--- src/rtl/mem_stage.sv ---
// mem_stage: MIPS memory stage with req/ready data-memory handshake, load alignment/extension and MEM/WB register.
// Optional MEM_ALIGN_CHECK_EN rejects misaligned half/word accesses with a mem_err pulse.
module mem_stage #(
  parameter int TIMEOUT = 16
) (
  input  logic        CLK,
  input  logic        RESET,
  input  logic [31:0] aluResult1_PR,
  input  logic [31:0] readDataB1_PR,
  input  logic [31:0] Instr1_PR,
  input  logic [4:0]  writeRegister1_PR,
  input  logic        MemRead1_PR,
  input  logic        MemWrite1_PR,
  input  logic        MemtoReg1_PR,
  input  logic        do_writeback1_PR,
  input  logic        dmem_ready,
  input  logic [31:0] dmem_rdata,
  output logic        dmem_req,
  output logic        dmem_we,
  output logic [31:0] dmem_addr,
  output logic [31:0] dmem_wdata,
  output logic [3:0]  dmem_be,
  output logic        STALL,
  output logic [31:0] Data1_MEM,
  output logic [4:0]  writeRegister1_MEM,
  output logic        do_writeback1_MEM,
  output logic [31:0] Data1_WB,
  output logic [4:0]  writeRegister1_WB,
  output logic        do_writeback1_WB,
  output logic        mem_err
);
  typedef enum logic {IDLE, WAIT} state_t;
  localparam int CW = TIMEOUT > 0 ? $clog2(TIMEOUT + 1) : 1;
  state_t state;
  logic [CW-1:0] cnt;
  logic [1:0] sz, off;
  logic is_byte, is_half, unsgn, mem_op, misalign, timeout;
  logic [31:0] lane, ext;
  assign sz      = Instr1_PR[27:26];
  assign unsgn   = Instr1_PR[28];
  assign is_byte = sz == 2'b00;
  assign is_half = sz == 2'b01;
  always_comb begin
    mem_op = MemRead1_PR | MemWrite1_PR;
    off = is_byte ? aluResult1_PR[1:0] : is_half ? {aluResult1_PR[1], 1'b0} : 2'b00;
`ifdef MEM_ALIGN_CHECK_EN
    misalign = mem_op & (is_half ? aluResult1_PR[0] : (!is_byte && aluResult1_PR[1:0] != 2'b00));
`else
    misalign = 1'b0;
`endif
    // a WAIT cycle that hits the limit without ready abandons the access
    timeout = (TIMEOUT != 0) && state == WAIT && cnt == CW'(TIMEOUT) && !dmem_ready;
    dmem_req = RESET & mem_op & ~misalign & ~timeout;
    dmem_we = MemWrite1_PR & ~MemRead1_PR;
    dmem_addr = {aluResult1_PR[31:2], 2'b00};
    dmem_wdata = is_byte ? {4{readDataB1_PR[7:0]}} : is_half ? {2{readDataB1_PR[15:0]}} : readDataB1_PR;
    dmem_be = is_byte ? 4'b0001 << off : is_half ? (off[1] ? 4'b1100 : 4'b0011) : 4'b1111;
    lane = dmem_rdata >> {off, 3'b000};
    ext = is_byte ? {{24{~unsgn & lane[7]}}, lane[7:0]} :
          is_half ? {{16{~unsgn & lane[15]}}, lane[15:0]} : dmem_rdata;
    STALL = dmem_req & ~dmem_ready;
    Data1_MEM = MemtoReg1_PR ? ext : aluResult1_PR;
    writeRegister1_MEM = writeRegister1_PR;
    do_writeback1_MEM = do_writeback1_PR & ~STALL;
  end
  always_ff @(posedge CLK or negedge RESET)
    if (!RESET) begin
      state <= IDLE;
      cnt <= '0;
      Data1_WB <= '0;
      writeRegister1_WB <= '0;
      do_writeback1_WB <= 1'b0;
      mem_err <= 1'b0;
    end else begin
      state <= STALL ? WAIT : IDLE;
      cnt <= STALL ? cnt + 1'b1 : '0;
      mem_err <= timeout | misalign;
      if (STALL | timeout | misalign) do_writeback1_WB <= 1'b0;
      else begin
        Data1_WB <= Data1_MEM;
        writeRegister1_WB <= writeRegister1_PR;
        do_writeback1_WB <= do_writeback1_PR;
      end
    end
endmodule

--- config.mk ---
export PLATFORM = ihp-sg13g2
export DESIGN_NAME = mem_stage
export DESIGN_NICKNAME = d
export VERILOG_FILES = /design/src/rtl/mem_stage.sv
export SDC_FILE = /design/constraint.sdc
export NUM_CORES = 1
export LEC_CHECK = 0
export ABC_AREA = 1
export BUFFER_PORTS_ARGS = -buffer_cell sg13g2_buf_1
export CAP_MARGIN = 25
export CORE_UTILIZATION = 40
export CTS_BUF_LIST = sg13g2_buf_4 sg13g2_buf_8
export DETAILED_ROUTE_END_ITERATION = 10
export PLACE_DENSITY = 0.93
export RECOVER_POWER = 100
export SYNTH_ARGS = -nofsm -noshare
export SYNTH_HDL_FRONTEND = slang
export SYNTH_SLANG_ARGS = --single-unit
--- constraint.sdc ---
create_clock -name CLK -period 1.1 [get_ports CLK]
set_input_delay 0.055 -clock CLK [delete_from_list [all_inputs] [get_ports CLK]]
set_output_delay 0.055 -clock CLK [all_outputs]
set_load 0.02 [all_outputs]
**Word-level counts from Yosys, hierarchy flattened**

Cells that the tools add are included.

- Equality and inequality tests: 2
- Add/sub/neg operators: 1
- Bitwise operators: 14
- Reduce and logical (&&, ||, !) cells: 4
- Mux-type cells: 13
- Shifts and indexed selects: 2

Operator list:

| cell | count |
|---|---|
| $mux W32 | 5 |
| $shr A32 B5 Y16 | 1 |
| $mux W4 | 3 |
| $and A1 B1 Y1 | 7 |
| $add A5 B1 Y5 const B | 1 |
| $eq A5 B5 Y1 const B | 1 |
| $mux W5 | 1 |
| $not A1 Y1 | 5 |
| $mux W2 | 2 |
| $shl A1 B2 Y4 const A | 1 |
| $eq A2 B1 Y1 const B | 1 |
| $logic_and A1 B1 Y1 | 2 |
| $logic_not A2 Y1 | 1 |
| $mux W1 | 2 |
| $or A1 B1 Y1 | 2 |
| $logic_not A1 Y1 | 1 |

- Output and inout bits: 148
- Flip-flop bits (word level): 45
- Input port bits: 140
- Word-level logic and storage cells: 42

**Depth between registers and ports, before layout**

Gate-level depths: netlist of run 1.

- Word-level depth: 8
- Mapped depth: 12
- Gate-level depth less buffers: 10

**Worst setup path after synthesis of run 1**

OpenSTA, ideal clock, no wires.

- Path type: register to register
- Start point: reg cnt[0]
- End point: reg Data1_WB[10]
- Clock period less this slack: 1.210 ns
- Data arrival time: 1.087 ns
- Required time: 0.977 ns
- Stages on the path, launching flop included: 12
- Path buffers: 2
- Setup slack: -0.110 ns
- Setup time: 0.123 ns
- Path through: dfrbpq_1 nor2_1 nand3_1 nor2_2 nor2_1 nand2_2 inv_2 nor2_2 buf_4 buf_2 nor2_1 a21oi_1

- Longest elaborated chain between the ends: 7

Ends and longest elaborated chain:

| element | line | text |
|---|---|---|
| start, declared | 35 | `logic [CW-1:0] cnt;` |
| start signal, assigned | 76 | `cnt <= STALL ? cnt + 1'b1 : '0;` |
| $eq A5 B5 Y1 | 52 | `timeout = (TIMEOUT != 0) && state == WAIT && cnt == CW'(TIMEOUT) && !dmem_ready;` |
| $logic_and A1 B1 Y1 (2 in series) | 52 |  |
| net timeout | 37 | `logic is_byte, is_half, unsgn, mem_op, misalign, timeout;` |
| $not A1 Y1 | 53 | `dmem_req = RESET & mem_op & ~misalign & ~timeout;` |
| $and A1 B1 Y1 | 53 |  |
| net dmem_req | 18 | `output logic dmem_req,` |
| $and A1 B1 Y1 | 61 | `STALL = dmem_req & ~dmem_ready;` |
| net STALL | 23 | `output logic STALL,` |
| $or A1 B1 Y1 | 78 | `if (STALL \| timeout \| misalign) do_writeback1_WB <= 1'b0;` |
| end signal, assigned | 80 | `Data1_WB <= Data1_MEM;` |
| end, declared | 27 | `output logic [31:0] Data1_WB,` |

The timed path passes the listed nets, and every way through them passes these cells.
A chain may end at the register's enable or synchronous reset.

**Worst setup path in the final report of run 1**

- Start point: in Instr1_PR[26]
- End point: out Data1_MEM[30]

- Longest elaborated chain between the ends: 8

Ends and longest elaborated chain:

| element | line | text |
|---|---|---|
| start, declared | 10 | `input logic [31:0] Instr1_PR,` |
| $eq A2 B1 Y1 | 42 | `assign is_half = sz == 2'b01;` |
| $mux W2 (2 in series) | 45 | `off = is_byte ? aluResult1_PR[1:0] : is_half ? {aluResult1_PR[1], 1'b0} : 2'b00;` |
| $shr A32 B5 Y16 | 58 | `lane = dmem_rdata >> {off, 3'b000};` |
| $and A1 B1 Y1 | 60 | `is_half ? {{16{~unsgn & lane[15]}}, lane[15:0]} : dmem_rdata;` |
| $mux W32 | 60 |  |
| $mux W32 * | 59 | `ext = is_byte ? {{24{~unsgn & lane[7]}}, lane[7:0]} :` |
| $mux W32 * | 62 | `Data1_MEM = MemtoReg1_PR ? ext : aluResult1_PR;` |
| end, declared | 24 | `output logic [31:0] Data1_MEM,` |

Every way passes the cells marked *; elsewhere a longest branch is shown, timed or not.

==> results.toml, run 1 <==
[worst_setup_path]
cp_slowest_cell = "buf_8"
required_ps = 1040
critical_path.max_fanout = 8
cp-end-kind = "output pin"
worst_path_dominant_cell_family = "simple AND/OR/NAND/NOR gates"
rrSetupSlack_ps = -50
cp.arrival_ps = 1140
cp_slowest_stage_delay_ps = 130
worstSetupPathType = "primary input to output pin"
crit_chain = "buf_16, nor2_2, buf_2, buf_2, nand4_1, nand3_1, nand3_1, buf_8, buf_16, nand3_1, and2_1, buf_8"
startpoint_type = "primary input"
critPathBufInv = 6
worst_path_most_repeated_cell = "nand3_1"

[layout]
fillers = 812
regArea_mm2 = 0.00221
diodes = 0
drive_above_1_share_pct = 17.9
finish.instance_area_mm2 = 0.00938
stdcell_count = 811
multi_input_area_mm2 = 0.00321
finalNetCount = 950
area_growth_pct = 54.8

[drt]
via_count = 4279
detail-route-antenna-nets = 0
drt_iter0_drc = 242
first_pass_iters = 5
wl_um = 21000
vias_per_cell = 5.28
wl_per_cell_um = 25.9
drc = 0

[floorplanning]
pin_count = 288
fp.dieH_um = 158
start_util_pct = 40.9
die_area_mm2 = 0.0250
core_mm2 = 0.0148
taps = 0
rows = 32
die_x_um = 158

[synthesis]
synth-seq-area-share_pct = 36.4
synth.distinct_cells = 23
synth_area_per_cell_um2 = 12.0
synth_warnings = 1
syn_inst = 506
syn-cell-area_mm2 = 0.00606
synth-seq-cells = 45

[timing]
timing.final.max_slew_violations = 0
fin_skew_ps = 5.96
setup-tns-final_ps = -2480
finalCritPeriodShare_pct = 109
worstMarginPinSlew_ps = 236
relSlewSlack_pct = 90.6
layout_setup_ws_ps = -99.8
setup_viol = 58
layout_min_cycle_time_ps = 1200
hold_viol_final = 0
fmax_mhz = 833
whs_ps = 22.5
rsz0062_at_grt = "yes"
drv_fanout = 0

[place]
hpwl_um = 17000
dp_cells = 766
place_area_mm2 = 0.00802
portBuffers = 256
place.gp.congestion = 0.603

[pwr]
seqPwrFrac_pct = 52.3
clkPwrFrac_pct = 14.8
p_comb_share_pct = 32.9
vdd_drop_max_mv = 10.5
finalPower_mw = 4.67
p_int_mw = 3.37
p_switching_mw = 1.30
leakagePower_nw = 406
p_sw_share_pct = 27.9
power_density_mw_per_mm2 = 498

[grt]
grt_max_degree = 9
grt_overflow = 0
grt_pass1_vias = 4266
grt_pass1_wl_um = 29300
grt_use_total_pct = 10.5
antenna_found_initial = 0

[clocking]
cts-root-buf = "buf_4"
path_clk_slew_ps = 40
cts.sinks = 45
cts_tree = "built"
h-tree-depth = 3
clk_latency_ps = 240
cts_buffers = 9
holdBufCountCts = 0
clk_path_buf_depth = 2

[hold_path]
holdCritPathClass = "primary input to flop"

[flow_run]
drv_cap = 0

[run_status]
violations = "negative setup slack"
status = "finished, violations left"
-- area by class of cell --
class / count / area share [%]
Timing Repair Buffer: 360 / 37.7
Multi-Input combinational cell: 350 / 34.2
Sequential cell: 45 / 23.5
Inverter: 42 / 2.80
Clock buffer: 9 / 1.39
Clock inverter: 3 / 0.174
Tie cell: 2 / 0.155
-- stage by stage --
stage | util (%) | setup WS, ps
2_1_floorplan | - | -16.6
3_3_place_gp | 54.2 | -86.6
3_5_place_dp | 54.2 | -119
4_1_cts | 57.9 | -45.6
5_1_grt | 63.4 | -180
6_report | 63.4 | -99.8
-- layout by cell type (no fill, tap or decap), drive strengths merged --
cell,count
a22oi,6
a21oi,20
o21ai,21
nand3,54
buf,369
nand4,9
mux2,13
nor2,32
inv,45
xnor2,1
nand2,139
nor2b,7
and2,21
dfrbpq,45
nor3,6
nand2b,21
tielo,2
-- power groups by stage --
stage / combinational, mW / sequential (mW) / clock, mW
after floorplan: 0.625 / 2.56 / 0
after detailed placement: 1.23 / 2.46 / 0
final: 1.54 / 2.44 / 0.691
after CTS: 1.32 / 2.44 / 0.699
after global routing: 1.66 / 2.45 / 0.775
after global placement: 1.21 / 2.46 / 0
-- worst reg2reg max path, stage by stage, from the launching register on --
cell	delay [ps]
dfrbpq_2	190
nor2_2	70
nand3_1	90
nor2_2	80
nor2_2	50
nand2_2	50
inv_4	30
nor2_2	80
buf_2	100
buf_8	90
buf_16	80
nand3_1	80
nand2_1	50
-- cell families (layout without fill, tap and decap cells) --
family	count (synthesis)	in the layout	share of synthesized area, %
AO/OA/AOI/OAI	47	47	7.21
XOR/XNOR	1	1	0.239
buffers and inverters	110	414	13.2
flip-flops	45	45	36.4
multiplexers	13	13	3.89
other	1	2	0.120
AND/OR/NAND/NOR	289	289	39.0
-- cells in the mapped netlist, drive strengths merged --
| library cell | count | area [um^2] |
|---|---|---|
| a21oi | 20 | 181 |
| a22oi | 6 | 65.1 |
| and2 | 21 | 191 |
| buf | 68 | 564 |
| dfrbpq | 45 | 2200 |
| inv | 42 | 234 |
| mux2 | 13 | 236 |
| nand2 | 139 | 1030 |
| nand2b | 21 | 191 |
| nand3 | 54 | 490 |
| nand4 | 9 | 98.0 |
| nor2 | 32 | 250 |
| nor2b | 7 | 63.5 |
| nor3 | 6 | 54.4 |
| o21ai | 21 | 191 |
| tielo | 1 | 7.26 |
| xnor2 | 1 | 14.5 |
-- layer usage --
layer	routed length, um	share of wire [%]	GRT usage (%)
Metal5	20	0.095	0
Metal2	11100	53	26.0
Metal3	9210	44	17.0
Metal4	703	3.3	0
-- worst paths after layout --
path,end,startpoint,cells past startpoint
max in group asynchronous,Data1_WB[18],RESET,4
worst min register to register,Data1_WB[20],Data1_WB[20],2
worst max-delay path,Data1_MEM[30],Instr1_PR[26],12
worst max register to register,Data1_WB[30],cnt[1],12
min in group asynchronous,Data1_WB[24],RESET,3
worst min-delay path,do_writeback1_WB,do_writeback1_PR,3
-- state kept, by name, summed over array words and instances, names as in the netlist --
register	cells
Data1_WB	32
cnt	5
do_writeback1_WB	1
mem_err	1
state	1
writeRegister1_WB	5
-- what timing repair did --
action / in CTS / in global routing
pin swaps: 20 / 25
gates resized for setup: 53 / 99
endpoints found under the setup margin: 77 / 80
setup buffers: 16 / 18
Note: power is estimated with default switching activity, not from simulation.
==> run 2, diff against run 1 <==
RECOVER_POWER = 25   (was 100)
==> run 2 against run 1 <==
The run still ends with negative setup slack unresolved. Sequential power about the same. Routed wire length about the same. Core utilization about the same. Critical path type unchanged.
==> results.toml, run 2 (same netlist as run 1, synthesis figures left out) <==
[layout]
largest_reg_flops = 32
area_growth_pct = 54.8
top_regs = "Data1_WB (32), cnt (5), writeRegister1_WB (5)"
layout_commonest_cell = "buf_1"
finalNetCount = 950
final_cell_mix = "buf_1 (283), nand2_1 (123), nand3_1 (54)"
finalCoreUtilization_pct = 63.4
largest-register = "Data1_WB"
stdcell_count = 811
diodes = 0
drive_above_1_share_pct = 18.0
finish.instance_area_mm2 = 0.00938

[place]
pre_cts_slack_ps = -119
place_area_mm2 = 0.00802
portBuffers = 256
place.gp.congestion = 0.603
dp_cells = 766
hpwl_um = 17000

[clocking]
path_clk_slew_ps = 40
cts-root-buf = "buf_4"
clk_path_buf_depth = 2
cts.sinks = 45
cts_tree = "built"
cts_buffers = 9
clk_latency_ps = 240
h-tree-depth = 3

[hold_path]
holdCritPathClass = "primary input to flop"
worstHoldStart = "do_writeback1_PR"
whs_endpoint = "do_writeback1_WB"
hold_depth = 3

[timing]
rsz0062_at_grt = "yes"
setup_viol = 61
fmax_mhz = 832
layout_setup_ws_ps = -101
timing.final.max_slew_violations = 0
layout_min_cycle_time_ps = 1200
relSlewSlack_pct = 90.6
whs_ps = 19.6
drv_fanout = 0
worstMarginPinSlew_ps = 236
finalCritPeriodShare_pct = 109
hold_viol_final = 0
fin_skew_ps = 6.30

[floorplanning]
fp.dieH_um = 158
rows = 32
start_util_pct = 40.9
taps = 0
die_area_mm2 = 0.0250
core_mm2 = 0.0148
die_x_um = 158
pin_count = 288

[flow_run]
drv_cap = 0

[grt]
grt_use_total_pct = 10.5
grt_pass1_vias = 4266
gr-usage-metal2_pct = 26.0
grt_util_metal4_pct = 0
grt_pass1_wl_um = 29300
grtUsagemetal3_pct = 17.0
grt_max_degree = 9
grt.busiest_layer = "Metal2"
grt_overflow = 0
antenna_found_initial = 0

[worst_setup_path]
cp_slowest_stage_delay_ps = 130
worstSetupPathType = "primary input to output pin"
critical_path.max_fanout = 8
crit_chain = "buf_16, nor2_2, buf_2, buf_2, nand4_1, nand3_1, nand3_1, buf_8, buf_16, nand3_1, and2_1, buf_8"
cp.arrival_ps = 1150
required_ps = 1040
worst_path_most_repeated_cell = "nand3_1"
cp_slowest_cell = "buf_8"
r2r_start = "cnt[1]"
startpoint_type = "primary input"
rrSetupSlack_ps = -50
r2r-end = "Data1_WB[30]"
worstRegToRegCells = 12
cp-end-kind = "output pin"

[run_status]
status = "finished, violations left"
violations = "negative setup slack"

[drt]
drt_iter0_drc = 249
detail-route-antenna-nets = 0
wl_per_cell_um = 25.9
drc = 0
wl_um = 21000
vias_per_cell = 5.28
first_pass_iters = 5
via_count = 4281

[pwr]
vdd_drop_max_mv = 10.5
power_density_mw_per_mm2 = 498
leakagePower_nw = 406
==> run 2: cell types whose count changed in the layout (fill, tap and decap cells not counted) <==
cell / delta
buf_1: -1
buf_2: +1
==> run 2: power breakdown <==
| part | total, mW | switching, mW | internal, mW |
|---|---|---|---|
| registers | 2.44 | 0.0565 | 2.39 |
| logic | 1.54 | 0.866 | 0.674 |
| clock network | 0.691 | 0.382 | 0.309 |
==> run 2: timing repair <==
item / 4_1_cts / 5_1_grt
pin swaps: 20 / 25
hold endpoints to repair: 0 / 0
gates resized for setup: 53 / 99
setup buffers: 16 / 18
hold buffers: 0 / 0
gates cloned: 0 / 0
endpoints found under the setup margin: 77 / 80
==> run 2: worst max-delay path: cells and delay by family <==
| family | cells | cell delay [ps] |
|---|---|---|
| simple gates | 6 | 580 |
| buf+inv | 6 | 520 |
==> run 2: worst max-delay path by stage <==
| stage | start | end | slack [ps] | depth (start not counted) |
|---|---|---|---|---|
| 4_1_cts | cnt[2] | Data1_WB[30] | -50 | 12 |
| 5_1_grt | Instr1_PR[26] | Data1_MEM[7] | -180 | 15 |
| 3_5_place_dp | cnt[1] | Data1_WB[14] | -120 | 11 |
| 2_1_floorplan | cnt[1] | Data1_WB[10] | -20 | 11 |
| 3_3_place_gp | cnt[1] | Data1_WB[2] | -90 | 11 |
| 6_report | Instr1_PR[26] | Data1_MEM[30] | -100 | 12 |
==> run 2: per-layer routing <==
metal | share of wire, % | routed length (um)
Metal3 | 44 | 9210
Metal2 | 53 | 11100
Metal5 | 0.095 | 20
Metal4 | 3.3 | 687
==> run 2: area by class of cell <==
cell class	count	area, um^2
timing repair buffer	360	3540
clock inverter	3	16.3
tie	2	14.5
multi-input combinational	350	3210
fill	811	5420
clock buffer	9	131
sequential	45	2210
inverter	42	263
==> run 2: per-stage QoR <==
| step | power, mW | setup TNS, ps |
|---|---|---|
| 2_1_floorplan | 3.18 | -439 |
| 3_3_place_gp | 3.67 | -2420 |
| 3_5_place_dp | 3.69 | -3970 |
| 4_1_cts | 4.46 | -490 |
| 5_1_grt | 4.89 | -8490 |
| 6_report | 4.68 | -2580 |
